**config.mk**
```make
export PLATFORM = asap7
export DESIGN_NAME = letc_core_mem_arbiter
export DESIGN_NICKNAME = d
export VERILOG_FILES = /design/src/rtl/letc_core_pkg.sv /design/src/rtl/letc_pkg.sv /design/src/rtl/letc_core_rr_pick.sv /design/src/rtl/letc_core_mem_arbiter.sv
export SDC_FILE = /design/constraint.sdc
export NUM_CORES = 1
export LEC_CHECK = 0
export BUFFER_PORTS_ARGS = -buffer_cell BUFx4_ASAP7_75t_R
export CAP_MARGIN = 10
export CORE_MARGIN = 1
export CORE_UTILIZATION = 41
export CORNER = BC
export DETAILED_ROUTE_END_ITERATION = 10
export GPL_TIMING_DRIVEN = 0
export PLACE_DENSITY = 0.87
export SLEW_MARGIN = 20
export SYNTH_ARGS = -nofsm -noshare
export SYNTH_HDL_FRONTEND = slang
export SYNTH_SLANG_ARGS = --single-unit
```
**constraint.sdc**
```tcl
# times in ps, capacitances in fF
create_clock -name i_clk -period 320 [get_ports i_clk]
set_clock_uncertainty 20 [all_clocks]
set_input_delay 32 -clock i_clk [delete_from_list [all_inputs] [get_ports i_clk]]
set_output_delay 32 -clock i_clk [all_outputs]
set_load 0.5 [all_outputs]
```
**src/rtl/letc_core_pkg.sv**
```systemverilog
// Core-level constants and the memory arbiter state encoding.
package letc_core_pkg;

    localparam int NUM_MEM_REQ = 3;

    typedef enum logic {
        ARB_IDLE = 1'b0,
        ARB_BUSY = 1'b1
    } arb_state_e;

endpackage

```
**src/rtl/letc_pkg.sv**
```systemverilog
// Shared LETC data types: physical address, data word and access size.
package letc_pkg;

    typedef logic [31:0] word_t;
    typedef logic [33:0] paddr_t;

    typedef enum logic [1:0] {
        SIZE_BYTE     = 2'b00,
        SIZE_HALFWORD = 2'b01,
        SIZE_WORD     = 2'b10
    } size_e;

endpackage

```
**src/rtl/letc_core_rr_pick.sv**
```systemverilog
// Combinational round-robin picker: first set mask bit at or after ptr, wrapping modulo N.
module letc_core_rr_pick #(
    parameter  int N = 3,
    localparam int W = (N > 1) ? $clog2(N) : 1
) (
    input  logic [N-1:0] mask,
    input  logic [W-1:0] ptr,
    output logic         any,
    output logic [W-1:0] index
);

    logic found;
    int unsigned cand;

    always_comb begin
        any   = |mask;
        index = '0;
        found = 1'b0;
        cand  = 0;
        for (int unsigned k = 0; k < N; k++) begin
            cand = int'(ptr) + k;
            if (cand >= N) begin
                cand = cand - N;
            end
            if (!found && mask[cand]) begin
                index = W'(cand);
                found = 1'b1;
            end
        end
    end

endmodule

```
**src/rtl/letc_core_mem_arbiter.sv**
```systemverilog
// Round-robin arbiter funnelling L1I/L1D/MMU requests onto one memory port.
module letc_core_mem_arbiter
    import letc_pkg::*;
    import letc_core_pkg::*;
#(
    parameter int NUM_REQ = NUM_MEM_REQ
) (
    input  logic               i_clk,
    input  logic               i_rst,

    input  logic [NUM_REQ-1:0] i_req_valid,
    output logic [NUM_REQ-1:0] o_req_ready,
    input  logic [NUM_REQ-1:0] i_req_wen_nren,
    input  size_e              i_req_size  [NUM_REQ],
    input  paddr_t             i_req_addr  [NUM_REQ],
    input  word_t              i_req_wdata [NUM_REQ],
    output word_t              o_req_rdata,

    output logic               o_mem_valid,
    input  logic               i_mem_ready,
    output logic               o_mem_wen_nren,
    output size_e              o_mem_size,
    output paddr_t             o_mem_addr,
    output word_t              o_mem_wdata,
    input  word_t              i_mem_rdata
);

    localparam int PW = (NUM_REQ > 1) ? $clog2(NUM_REQ) : 1;

    arb_state_e state_q, state_d;
    logic [PW-1:0] ptr_q, ptr_d;
    logic [PW-1:0] grant_q;
    logic [PW-1:0] grant_inc;
    logic [PW-1:0] ptr_eff;
    logic [PW-1:0] pick_idx;
    logic          pick_any;
    logic          done;
    logic          load;
    logic [NUM_REQ-1:0] eligible;

    logic   wen_q;
    size_e  size_q;
    paddr_t addr_q;
    word_t  wdata_q;

    assign done      = (state_q == ARB_BUSY) && i_mem_ready;
    assign grant_inc = (grant_q == PW'(NUM_REQ - 1)) ? '0 : grant_q + 1'b1;

    // On completion the finishing requester is masked out and the search
    // already uses the advanced pointer, so a re-grant never repeats it.
    always_comb begin
        eligible = i_req_valid;
        if (done) begin
            eligible[grant_q] = 1'b0;
        end
        ptr_eff = done ? grant_inc : ptr_q;
    end

    letc_core_rr_pick #(
        .N(NUM_REQ)
    ) u_pick (
        .mask  (eligible),
        .ptr   (ptr_eff),
        .any   (pick_any),
        .index (pick_idx)
    );

    always_comb begin
        state_d = state_q;
        ptr_d   = ptr_q;
        load    = 1'b0;
        case (state_q)
            ARB_IDLE: begin
                if (pick_any) begin
                    state_d = ARB_BUSY;
                    load    = 1'b1;
                end
            end
            ARB_BUSY: begin
                if (done) begin
                    ptr_d = grant_inc;
                    if (pick_any) begin
                        load = 1'b1;
                    end else begin
                        state_d = ARB_IDLE;
                    end
                end
            end
            default: state_d = ARB_IDLE;
        endcase
    end

    always_comb begin
        o_req_ready = '0;
        if (done) begin
            o_req_ready[grant_q] = 1'b1;
        end
    end

    always_ff @(posedge i_clk or posedge i_rst) begin
        if (i_rst) begin
            state_q <= ARB_IDLE;
            ptr_q   <= '0;
            grant_q <= '0;
            wen_q   <= 1'b0;
            size_q  <= size_e'(2'b00);
            addr_q  <= '0;
            wdata_q <= '0;
        end else begin
            state_q <= state_d;
            ptr_q   <= ptr_d;
            if (load) begin
                grant_q <= pick_idx;
                wen_q   <= i_req_wen_nren[pick_idx];
                size_q  <= i_req_size[pick_idx];
                addr_q  <= i_req_addr[pick_idx];
                wdata_q <= i_req_wdata[pick_idx];
            end
        end
    end

    assign o_mem_valid    = (state_q == ARB_BUSY);
    assign o_mem_wen_nren = wen_q;
    assign o_mem_size     = size_q;
    assign o_mem_addr     = addr_q;
    assign o_mem_wdata    = wdata_q;
    assign o_req_rdata    = i_mem_rdata;

endmodule

```
Yosys cells after proc, flatten, opt, wreduce, memory -nomap -nowiden --
Cells that the tools add are included.
Cells by class: eq/ne operators 1, reduce and logical (&&, ||, !) cells 7, bitwise operators 4, add/subtract/negate cells 6, order comparisons 10, muxes and demuxes 36
Operator list (count):
- $mux W32 | 5
- $lt A32 B3 Y1 const B | 3
- $bmux W34 S2 | 1
- $mux W34 | 2
- $bmux W32 S2 | 1
- $ge A32 B2 Y1 const B | 2
- $sub A32 B2 Y32 const B | 2
- $mux W2 | 7
- $mux W1 | 10
- $bmux W1 S2 | 4
- $lt A2 B3 Y1 const B | 2
- $mux W3 | 2
- $bmux W2 S2 | 1
- $logic_and A1 B1 Y1 | 4
- $pmux W1 S2 | 2
- $add A2 B1 Y3 const B | 1
- $add A2 B2 Y3 const B | 1
- $and A3 B3 Y3 | 1
- $ge A3 B3 Y1 const B | 1
- $not A2 Y3 | 1
- $not A3 Y3 | 1
- $reduce_or A3 Y1 | 1
- $sub A2 B2 Y3 const B | 1
- $add A2 B1 Y2 const B | 1
- 6 further kinds | 7
Word-level totals: register bits 74, output and inout bits 105, logic and storage cells 71

Longest topological paths before layout --
Gate-level depths: netlist of run 1.
depth in word-level cells 20, mapped depth 12

Cells and area by module --
From an unflattened synthesis of run 1, not the netlist that was laid out.
Second synthesis, totals: cells, all modules 535, area total of the unflattened synthesis 74.620 um^2
By module, submodules not included:
- letc_core_mem_arbiter | cells each 526, sequential area each 28.052 um^2, instances 1, area each 73.760 um^2
- letc_core_rr_pick | cells each 9, sequential area each 0.000 um^2, instances 1, area each 0.860 um^2

Worst setup path before layout of run 1 --
Ideal clock, no wire load.
path kind reg2reg, start point register ptr_q[1], end point register addr_q[10], in the netlist o_mem_addr[10], stages on the path, launching flop included 11, setup time 14.8 ps, arrival time 278.0 ps, setup slack 7.2 ps, period minus slack after synthesis 312.8 ps, cells stage by stage DFFASRHQNx1 XOR2x2 AO21x2 AOI211x1 OR3x2 OR3x1 NAND3x2 BUFx6f BUFx3 AO22x1 OA222x2
Between the ends: cells in the longest elaborated chain, start to end 16, elaborated cells on any way between the ends 31, those cells by class add/sub (5); order compare (3); mux (18); bitwise (1); reduce/logical (4)
RTL lines:
- start: declaration | RTL line letc_core_mem_arbiter.sv:31 | logic [PW-1:0] ptr_q, ptr_d;
- start signal: assignment | RTL line letc_core_mem_arbiter.sv:111 | ptr_q <= ptr_d;
- $mux W2 (*)
- parallel branches: the longest is 10 deep, another holds $sub A32 B2 Y32
- $mux W2 (*) | RTL line letc_core_rr_pick.sv:25 | if (!found && mask[cand]) begin
- $not A2 Y3 (implied by the code) (*) | RTL line letc_core_mem_arbiter.sv:116 | addr_q <= i_req_addr[pick_idx];
- $bmux W34 S2 (*) | RTL line letc_core_mem_arbiter.sv:116
- $mux W34 (implied by the code) (*) (2 in series) | RTL line letc_core_mem_arbiter.sv:116
- end signal: assignment | RTL line letc_core_mem_arbiter.sv:116
- end: declaration | RTL line letc_core_mem_arbiter.sv:43 | paddr_t addr_q;
Mark *: on every way between the ends. The select of a mux whose other input is x is not followed. A chain may end at the register's enable or synchronous reset.

Worst setup path after layout of run 1 --
start point register state_q, in the netlist o_mem_valid, end point register wdata_q[10], in the netlist o_mem_wdata[10]
Between the ends: cells in the longest elaborated chain, start to end 17, elaborated cells on any way between the ends 38, those cells by class add/sub (5); order compare (3); mux (22); bitwise (2); reduce/logical (6)
RTL lines:
- start: declaration | RTL line letc_core_mem_arbiter.sv:30 | arb_state_e state_q, state_d;
- start signal: assignment | RTL line letc_core_mem_arbiter.sv:110 | state_q <= state_d;
- parallel branches: the longest is 17 deep, another holds $sub A32 B2 Y32
- end signal: assignment | RTL line letc_core_mem_arbiter.sv:117 | wdata_q <= i_req_wdata[pick_idx];
- end: declaration | RTL line letc_core_mem_arbiter.sv:44 | word_t wdata_q;
Several ways; the timed one is not identified. The select of a mux whose other input is x is not followed.

==> results of run 1 <==
[layout make-up]
| type | count | area share |
|---|---|---|
| Timing Repair Buffer | 539 | 0.382 |
| Multi-Input combinational cell | 262 | 0.262 |
| Sequential cell | 74 | 0.217 |
| Buffer | 75 | 0.0495 |
| Inverter | 83 | 0.0293 |
| Tie cell | 74 | 0.0250 |
| Tap cell | 96 | 0.0216 |
| Clock buffer | 13 | 0.0126 |
| Clock inverter | 3 | 0.00180 |
[kinds of logic (layout without fill, tap and decap cells)]
family	after synthesis	after routing	share of synthesized area
AOI/OAI and AO/OA	168	168	0.349
xor gates and xnor gates	1	1	0.00224
DFF	74	74	0.392
other	1	74	0.000611
buffers and inverters	161	713	0.137
and+or+nand+nor	93	93	0.120
[synth_stat cells]
cell,number
AND2x2,72
BUFx6f,2
OA211x2,3
OA21x2,6
AO21x1,5
OA33x2,1
AO32x2,1
XOR2x2,1
NOR3x1,2
OAI21x1,2
AND3x1,2
OR4x1,3
OR2x2,1
OR4x2,1
INVx4,2
BUFx3,9
NAND2x1,3
AO221x1,1
AO31x2,1
AO22x1,69
INVx2,2
INVx1,78
AOI211x1,3
OA222x2,69
BUFx2,66
OR3x2,1
INVx3,1
AOI22x1,1
TIEHIx1,1
NAND3x2,1
AO211x2,1
DFFASRHQNx1,74
BUFx4f,1
OR3x1,5
OA31x2,1
AOI21x1,3
NOR2x1,2
AO21x2,1
[layer usage]
layer	global-route usage	routed length, µm	share of wire
M2	0.272	788	0.28
M3	0.295	1370	0.49
M4	0.0508	401	0.14
M5	0.0695	239	0.085
M6	0	0	0
M7	0	0	0
[how the worst max path moves through the flow]
| stage | cells after the start | slack [ps] | to | start |
|---|---|---|---|---|
| floorplan | 10 | 7 | o_mem_addr[10]$_DFFE_PP0P_ | ptr_q[1]$_DFFE_PP0P_ |
| global placement | 10 | -13 | o_mem_addr[13]$_DFFE_PP0P_ | ptr_q[1]$_DFFE_PP0P_ |
| detailed placement | 10 | -16 | o_mem_addr[16]$_DFFE_PP0P_ | ptr_q[1]$_DFFE_PP0P_ |
| CTS | 10 | -1 | o_mem_addr[8]$_DFFE_PP0P_ | o_mem_valid$_DFF_PP0_ |
| global route | 9 | -12 | o_mem_addr[33]$_DFFE_PP0P_ | grant_q[0]$_DFFE_PP0P_ |
| finish | 9 | -5 | o_mem_wdata[10]$_DFFE_PP0P_ | o_mem_valid$_DFF_PP0_ |
[sequential cells by signal, indices dropped and copies added (netlist names)]
name,count
grant_q,2
o_mem_addr,34
o_mem_size,2
o_mem_valid,1
o_mem_wdata,32
o_mem_wen_nren,1
ptr_q,2
[power groups by stage]
stage / combinational, mW / sequential [mW] / clock [mW]
detailed placement: 2.01 / 0.714 / 0
finish: 2.26 / 0.702 / 0.260
CTS: 2.20 / 0.700 / 0.263
global placement: 1.99 / 0.715 / 0
global route: 2.34 / 0.709 / 0.271
floorplan: 1.41 / 0.710 / 0
[through the flow]
step	utilization	area, µm²	hold WS [ps]	setup TNS (ps)
floorplan	-	74.8	19.9	0
detailed placement	0.647	111	30.3	-453
global placement	0.643	110	30.2	-252
finish	0.758	129	2.62	-90.7
CTS	0.753	129	0.0196	-2.84
global route	0.758	129	0.184	-508
[critical path, stage by stage (launching register included)]
cell,delay (ps)
DFFASRHQNx1,47
BUFx6f,18
OR4x1,29
OA211x2,32
OR3x2,30
OR3x1,29
NAND3x2,24
BUFx2,27
AO22x1,22
OA222x2,27
[timing repair]
item                                   4_1_cts  5_1_grt
resized for setup                           33        5
endpoints found under the hold margin       92        7
setup buffers                                8        4
gates cloned                                 3        0
setup endpoints to repair                   69       70
hold buffers                               199        7
pin swaps                                   17       11
[placed cells by master, fill, tap and decap left out, drive strengths merged, types with 2 or more instances in the layout]
| cell | n |
|---|---|
| AND3 | 2 |
| NAND2 | 3 |
| OA21 | 6 |
| BUF | 627 |
| TIEHI | 74 |
| AOI211 | 3 |
| AOI21 | 3 |
| NOR2 | 2 |
| OA211 | 3 |
| AND2 | 72 |
| AO21 | 6 |
| OA222 | 69 |
| NOR3 | 2 |
| INV | 86 |
| OR4 | 4 |
| OR3 | 6 |
| DFFASRHQN | 74 |
| OAI21 | 2 |
| AO22 | 69 |
==> impl_metrics.json, run 1 <==
{
  "violations": "setup timing",
  "critPathRequiredTime_ps": 333,
  "outcome": "finished with violations",
  "final_hold_viol_count": 0,
  "cts_tree": "built",
  "timing.final.crit_share": 1.02,
  "swShare": 0.345,
  "start_util": 0.419,
  "diodes": 0,
  "fmax_mhz": 3070,
  "syn_inst": 498,
  "wl_per_cell_um": 2.30,
  "max_cap_violations": 0,
  "ys_seq_area_frac": 0.392,
  "slew_viol_final": 0,
  "power.density_mw_per_mm2": 24900,
  "combPwrFrac": 0.702,
  "min_to": "o_mem_addr[7]$_DFFE_PP0P_",
  "r2r-end": "o_mem_wdata[10]$_DFFE_PP0P_",
  "clkLatencyLatePin_ps": 48,
  "instances_no_fill": 1219,
  "ys_seq_elements": 74,
  "vias": 8310,
  "synth_cell_types": 38,
  "ff_latch_area_um2": 28.1,
  "fp-row-count": 48,
  "seq_power_share": 0.217,
  "netlist_top_cells_area": "DFFASRHQNx1 (39%), OA222x2 (17%), AO22x1 (13%)",
  "crit_arrival_ps": 338,
  "syn-cell-area_um2": 71.6,
  "relSlewSlack": 0.724,
  "grt_max_degree": 31,
  "dpl.hpwl_um": 1930,
  "grtUsageTotal": 0.140,
  "dp_cells": 985,
  "vdd_drop_max_mv": 7.53,
  "worstPathMaxFanout": 10,
  "yosysWarnings": 1,
  "final_antenna_net_count": 0,
  "wl_um": 2800,
  "fillers": 727,
  "area_growth_pct": 80.8,
  "port_buffers": 316,
  "reg2reg_depth": 9,
  "worstSetupEndpointType": "flip-flop",
  "grt_pass1_wl_um": 4060,
  "reg2reg_slack_ps": -5,
  "finalWorstSetupSlack_ps": -5.35,
  "viasPerCell": 6.82,
  "p_sw_mw": 1.11,
  "cts_max_level": 3,
  "core-area_um2": 171,
  "power.total_mw": 3.23,
  "cts.reportedPaths.clkPinSlew_ps": 19,
  "hp-start": "i_req_addr[75]",
  "clock_power_share": 0.081,
  "pre_cts_slack_ps": -16.4,
  "grt_pass1_vias": 8009,
  "ios": 350,
  "tightest_slew_ps": 88.4,
  "fin_crit_ps": 325,
  "critPathKind": "flip-flop to flip-flop",
  "drive_gt1_frac": 0.719,
  "multiInputGateArea_um2": 33.9,
  "syn_avg_cell_area_um2": 0.144,
  "synth_top_area_cell": "DFFASRHQNx1",
  "dieWidth_um": 15.2,
  "cts.path.max_buffers": 2,
  "holdPathStages": 3,
  "cts-root-buf": "BUFx4",
  "numCtsBuffers": 9,
  "chipHeight_um": 15.2,
  "die-area_um2": 231,
  "cts_sinks": 74,
  "synth_top_area_frac": 0.392,
  "grt_setup_unrepaired": "true",
  "intPower_mw": 2.11,
  "r2r_start": "o_mem_valid$_DFF_PP0_",
  "p_leak_nw": 72.3,
  "grt.overflow.total": 0,
  "place_congestion": 0.586,
  "drtIter0Drc": 180,
  "worstSetupStartpointType": "flip-flop",
  "remaining_drc_errors": 0,
  "drtPass1Iterations": 5,
  "setup_viol": 44,
  "holdCritPathClass": "input port to flip-flop",
  "nets": 1363
}
Note: power is estimated with default switching activity, not from simulation.
==> run 2, diff against run 1 <==
ABC_AREA = 1   (was default)
CORE_UTILIZATION = 45   (was 41)
CTS_CLUSTER_SIZE = 25   (was default)
==> impl_metrics.json, run 2 <==
{
  "outcome": "finished with violations",
  "violations": "setup timing",
  "grt.overflow.total": 0,
  "max_cap_violations": 0,
  "p_leak_nw": 103,
  "critPathBufInv": 5,
  "vdd_drop_max_mv": 9.29,
  "syn_inst": 855,
  "start_util": 0.456,
  "final_antenna_net_count": 0,
  "setup_tns_ps": -29.6,
  "area_growth_pct": 68.0,
  "yosysWarnings": 1,
  "core-area_um2": 221,
  "dieWidth_um": 17.0,
  "fin_crit_ps": 324,
  "m3_length_um": 1890,
  "grt_max_degree": 30,
  "synthArstFlopShare": 1.00,
  "holdWs_ps": 1.57,
  "worstPathMaxFanout": 7,
  "drtPass1Iterations": 4,
  "slew_viol_final": 0,
  "syn_avg_cell_area_um2": 0.118,
  "place_congestion": 0.571,
  "synth_cell_types": 25,
  "crit_arrival_ps": 338,
  "wl_um": 3580,
  "grtUsageTotal": 0.144,
  "cts.reportedPaths.clkPinSlew_ps": 19,
  "synth_top_area_frac": 0.278,
  "clkLatencyLatePin_ps": 47,
  "reg2reg_slack_ps": -4,
  "cts.path.max_buffers": 2,
  "ys_seq_area_frac": 0.278,
  "cts_tree": "built",
  "die-area_um2": 288,
  "cts_sinks": 74,
  "tightest_slew_ps": 87.1,
  "post-synth-top-count-cell": "NAND2x1",
  "fmax_mhz": 3080,
  "worstSetupStartpointType": "flip-flop",
  "cts-root-buf": "BUFx4",
  "critPathKind": "flip-flop to flip-flop",
  "dpl.hpwl_um": 2350,
  "wl_per_cell_um": 2.13,
  "final_hold_viol_count": 0,
  "fp-row-count": 55,
  "syn-cell-area_um2": 101,
  "port_buffers": 317,
  "ys_top_cells_by_count": "NAND2x1 (199), OAI21x1 (142), NOR2x1 (92)",
  "worstSetupEndpointType": "flip-flop",
  "vias": 10800,
  "chipHeight_um": 17.0,
  "grt_pass1_vias": 10700,
  "critPathRequiredTime_ps": 334,
  "drive_gt1_frac": 0.490,
  "relSlewSlack": 0.728,
  "timing.final.crit_share": 1.01,
  "synth_top_area_cell": "DFFASRHQNx1",
  "critPathMaxStageDelay_ps": 51,
  "remaining_drc_errors": 0,
  "numCtsBuffers": 9,
  "viasPerCell": 6.41,
  "cts_max_level": 3,
  "routedLengthm2_um": 1050,
  "critPathSlowestCell": "DFFASRHQNx1",
  "drtIter0Drc": 129,
  "ys.flop_type": "DFFASRHQNx1",
  "setup_viol": 20,
  "wl_m4_um": 376,
  "ys_seq_elements": 74,
  "grt_pass1_wl_um": 5250,
  "holdCritPathClass": "input port to flip-flop",
  "ios": 350,
  "netlist_top_cells_area": "DFFASRHQNx1 (28%), NAND2x1 (17%), OAI21x1 (16%)",
  "crit_chain": "BUFx3 > OAI21x1 > INVx1 > NOR2x2 > NAND3x1 > NAND2x2 > NOR2x2 > NAND2x2 > NOR2x2 > INVx2 > NAND2x1 > AOI21x1 > BUFx6f > BUFx6f > NAND2x1 > NAND2x1",
  "finalWorstSetupSlack_ps": -4.16,
  "grt_setup_unrepaired": "true",
  "pre_cts_slack_ps": -44.2,
  "largest_register_ffs": 34,
  "power.density_mw_per_mm2": 27400,
  "nets": 1808,
  "diodes": 0,
  "layout_common_cells": "BUFx4 (326), BUFx2 (304), NAND2x1 (187), OAI21x1 (142), NOR2x1 (88)",
  "final_common_cell": "BUFx4",
  "crit_family": "simple AND/OR/NAND/NOR gates"
}
## run 2: cell types whose count changed in the layout (fill, tap and decap cells not counted), moves of 44 or more
cell | previous run | this run
OAI21x1 | 2 | 142
NAND2x1 | 2 | 187
NOR2x1 | 2 | 88
AND2x2 | 72 | 1
AO22x1 | 60 | 0
BUFx3 | 17 | 61
OA222x2 | 69 | 0
## run 2: path summary, 6_finish.rpt
check	start	end	cells past startpoint
setup / recovery	o_mem_valid$_DFF_PP0_	o_mem_wdata[23]$_DFFE_PP0P_	16
hold / removal	i_req_addr[83]	o_mem_addr[15]$_DFFE_PP0P_	5
setup reg to reg	o_mem_valid$_DFF_PP0_	o_mem_wdata[23]$_DFFE_PP0P_	16
hold reg to reg	o_mem_addr[16]$_DFFE_PP0P_	o_mem_addr[16]$_DFFE_PP0P_	2
max in group asynchronous	i_rst	o_mem_addr[5]$_DFFE_PP0P_	5
min in group asynchronous	i_rst	o_mem_addr[31]$_DFFE_PP0P_	4
## run 2: power breakdown
group | internal, mW | switching (mW)
sequential | 0.607 | 0.119
combinational | 1.65 | 1.98
clock | 0.155 | 0.135
total | 2.41 | 2.23
## run 2: logic make-up after synthesis
group                     count (synthesis)  synth area share
and+or+nand+nor                         382             0.366
buffers and inverters                   177             0.109
other                                     1          0.000433
xor gates and xnor gates                  2           0.00318
DFF                                      74             0.278
AOI/OAI and AO/OA                       219             0.243
## run 2: layer usage
layer	vias up	share of wire	GRT usage
M1	4035	-	-
M4	277	0.11	0.0381
M7	-	0	0
M2	5514	0.29	0.276
M6	0	0	0
M5	0	0.075	0.0600
M3	926	0.53	0.323
## run 2: worst min-delay path: cells and delay by family
family          cells  cell delay, ps
compound gates      1               7
simple gates        3              26
buf+inv             1              16
## run 2: metrics by stage
step / std cells / util / total power, mW / instance area [µm²]
global route: 1678 / 0.767 / 4.79 / 170
finish: 1678 / 0.767 / 4.65 / 170
floorplan: 928 / - / 3.05 / 105
detailed placement: 1357 / 0.638 / 3.74 / 141
global placement: 1355 / 0.635 / 3.71 / 141
CTS: 1646 / 0.742 / 4.28 / 164
## run 2: repair_timing
action	CTS	global route
hold buffers	241	1
setup buffers	33	26
setup endpoints to repair	71	70
resized for setup	19	53
pin swaps	12	21
hold endpoints to repair	90	1
cloned	0	5
## run 2: layout make-up
cell class	instances	area [µm²]
timing repair buffer	625	56.9
multi-input combinational	603	63.2
sequential	74	28.1
buffer	93	9.21
clock inverter	2	0.175
tie	74	3.24
clock buffer	14	1.91
tap	110	3.21
inverter	83	3.73
fill	898	51.6
==> run 3, diff against run 2 <==
MAX_ROUTING_LAYER = M5   (was default)
==> impl_metrics.json, run 3 (synthesis gave the netlist of run 2 again) <==
{
  "critPathRequiredTime_ps": 336,
  "cts.reportedPaths.clkPinSlew_ps": 20,
  "remaining_drc_errors": 0,
  "violations": "setup timing",
  "fillers": 889,
  "grt_max_degree": 30,
  "final_antenna_net_count": 0,
  "cts-root-buf": "BUFx4",
  "max_cap_violations": 0,
  "grt_pass1_vias": 10600,
  "grt_pass1_wl_um": 5250,
  "outcome": "finished with violations",
  "swShare": 0.476,
  "chipHeight_um": 17.0,
  "worstSetupEndpointType": "flip-flop",
  "area_growth_pct": 69.6,
  "start_util": 0.456,
  "worstPathMaxFanout": 7,
  "tightest_slew_ps": 87.8,
  "instances_no_fill": 1682,
  "diodes": 0,
  "fmax_mhz": 3050,
  "fp-row-count": 55,
  "place_congestion": 0.631,
  "nets": 1812,
  "p_sw_mw": 2.28,
  "die-area_um2": 288,
  "grtUsageTotal": 0.187,
  "reg2reg_slack_ps": -8,
  "final_hold_viol_count": 0,
  "fin_crit_ps": 328,
  "ios": 350,
  "setup_viol": 54,
  "numCtsBuffers": 9,
  "crit_arrival_ps": 344,
  "core-area_um2": 221,
  "timing.final.crit_share": 1.03,
  "wl_per_cell_um": 2.13,
  "wl_um": 3590,
  "grt_setup_unrepaired": "true",
  "critPathKind": "flip-flop to flip-flop",
  "cts_max_level": 3,
  "cts.path.max_buffers": 2,
  "port_buffers": 317,
  "clkLatencyLatePin_ps": 48,
  "cts_tree": "built",
  "intPower_mw": 2.50,
  "viasPerCell": 6.35,
  "grtUsagem4": 0.0345,
  "grt.overflow.total": 0,
  "worstSetupStartpointType": "flip-flop",
  "multiInputGateArea_um2": 63.7,
  "cts_sinks": 74,
  "vias": 10700,
  "vdd_drop_max_mv": 10.1,
  "dieWidth_um": 17.0,
  "drtPass1Iterations": 4,
  "finalWorstSetupSlack_ps": -8.16,
  "ff_latch_area_um2": 28.1,
  "p_leak_nw": 104,
  "largest_register_ffs": 34,
  "dpl.hpwl_um": 2350,
  "combPwrFrac": 0.788,
  "seq_power_share": 0.152,
  "drive_gt1_frac": 0.497,
  "m3_usage": 0.319,
  "dp_cells": 1357,
  "busiest_layer": "M3",
  "pre_cts_slack_ps": -44.4,
  "relSlewSlack": 0.726,
  "drtIter0Drc": 157,
  "final_common_cell": "BUFx4",
  "power.density_mw_per_mm2": 27900,
  "clock_power_share": 0.061,
  "layout_common_cells": "BUFx4 (326), BUFx2 (301), NAND2x1 (182), OAI21x1 (142), NOR2x1 (84)",
  "holdCritPathClass": "input port to flip-flop",
  "use_m2": 0.279,
  "slew_viol_final": 0,
  "power.total_mw": 4.78
}
run 3: what timing repair did:
action | 4_1_cts | 5_1_grt
pin swaps | 12 | 37
gates resized for setup | 21 | 77
setup endpoints to repair | 71 | 70
cloned | 0 | 8
hold endpoints to repair | 90 | 1
setup buffers | 33 | 29
hold buffers | 241 | 1
run 3: metrics by stage:
step                      setup TNS, ps  cell area (µm²)  hold WS [ps]   util
final                              -235              171          1.43  0.774
after global routing               -898              171         0.693  0.774
after CTS                         -11.4              164        0.0743  0.743
after detailed placement          -2469              141          26.4  0.638
after global placement            -2226              141          26.0  0.635
after floorplan                    -171              105          15.8      -
run 3: cell type report:
cell class	instances	share of cell area
clock inverters	2	0.00102
flip-flops and latches	74	0.164
clock buffers	14	0.0111
tie cells	74	0.0189
well taps	110	0.0187
multi-input cells	603	0.372
plain buffers	92	0.0553
repair buffers	630	0.337
inverters	83	0.0218
run 3: power by group through the flow:
stage | Clock [mW] | Sequential, mW | Combinational (mW)
detailed placement | 0 | 0.737 | 3.00
global placement | 0 | 0.735 | 2.97
floorplan | 0 | 0.723 | 2.33
global route | 0.300 | 0.733 | 3.89
CTS | 0.289 | 0.722 | 3.28
finish | 0.290 | 0.726 | 3.76
run 3: worst max-delay path: stages (launching register included):
cell and delay, ps:
DFFASRHQNx1 51, INVx3 11, NAND2x2 12, BUFx6f 16, OAI21x1 18, XOR2x2 39, NOR2x2 13, NOR2x2 16
NAND2x2 11, NOR2x2 11, INVx2 8, AOI21x1 11, BUFx6f 19, BUFx12f 16, BUFx6f 15, NOR2x1 11
OAI21x1 10
run 3: per-layer routing:
metal	wire length [µm]	up-vias
M1	-	4043
M2	1090	5520
M3	1870	829
M4	337	286
M5	288	0
M6	0	0
M7	0	-
run 3: worst paths after layout:
check                                           startpoint                          to  cells after the start
worst max-delay path                 o_mem_valid$_DFF_PP0_   o_mem_size[0]$_DFFE_PP0P_                     16
worst min-delay path                        i_req_addr[83]  o_mem_addr[15]$_DFFE_PP0P_                      5
worst max register to register       o_mem_valid$_DFF_PP0_   o_mem_size[0]$_DFFE_PP0P_                     16
worst min register to register  o_mem_addr[18]$_DFFE_PP0P_  o_mem_addr[18]$_DFFE_PP0P_                      2
max in group asynchronous                            i_rst  o_mem_wdata[6]$_DFFE_PP0P_                      5
min in group asynchronous                            i_rst  o_mem_addr[31]$_DFFE_PP0P_                      4
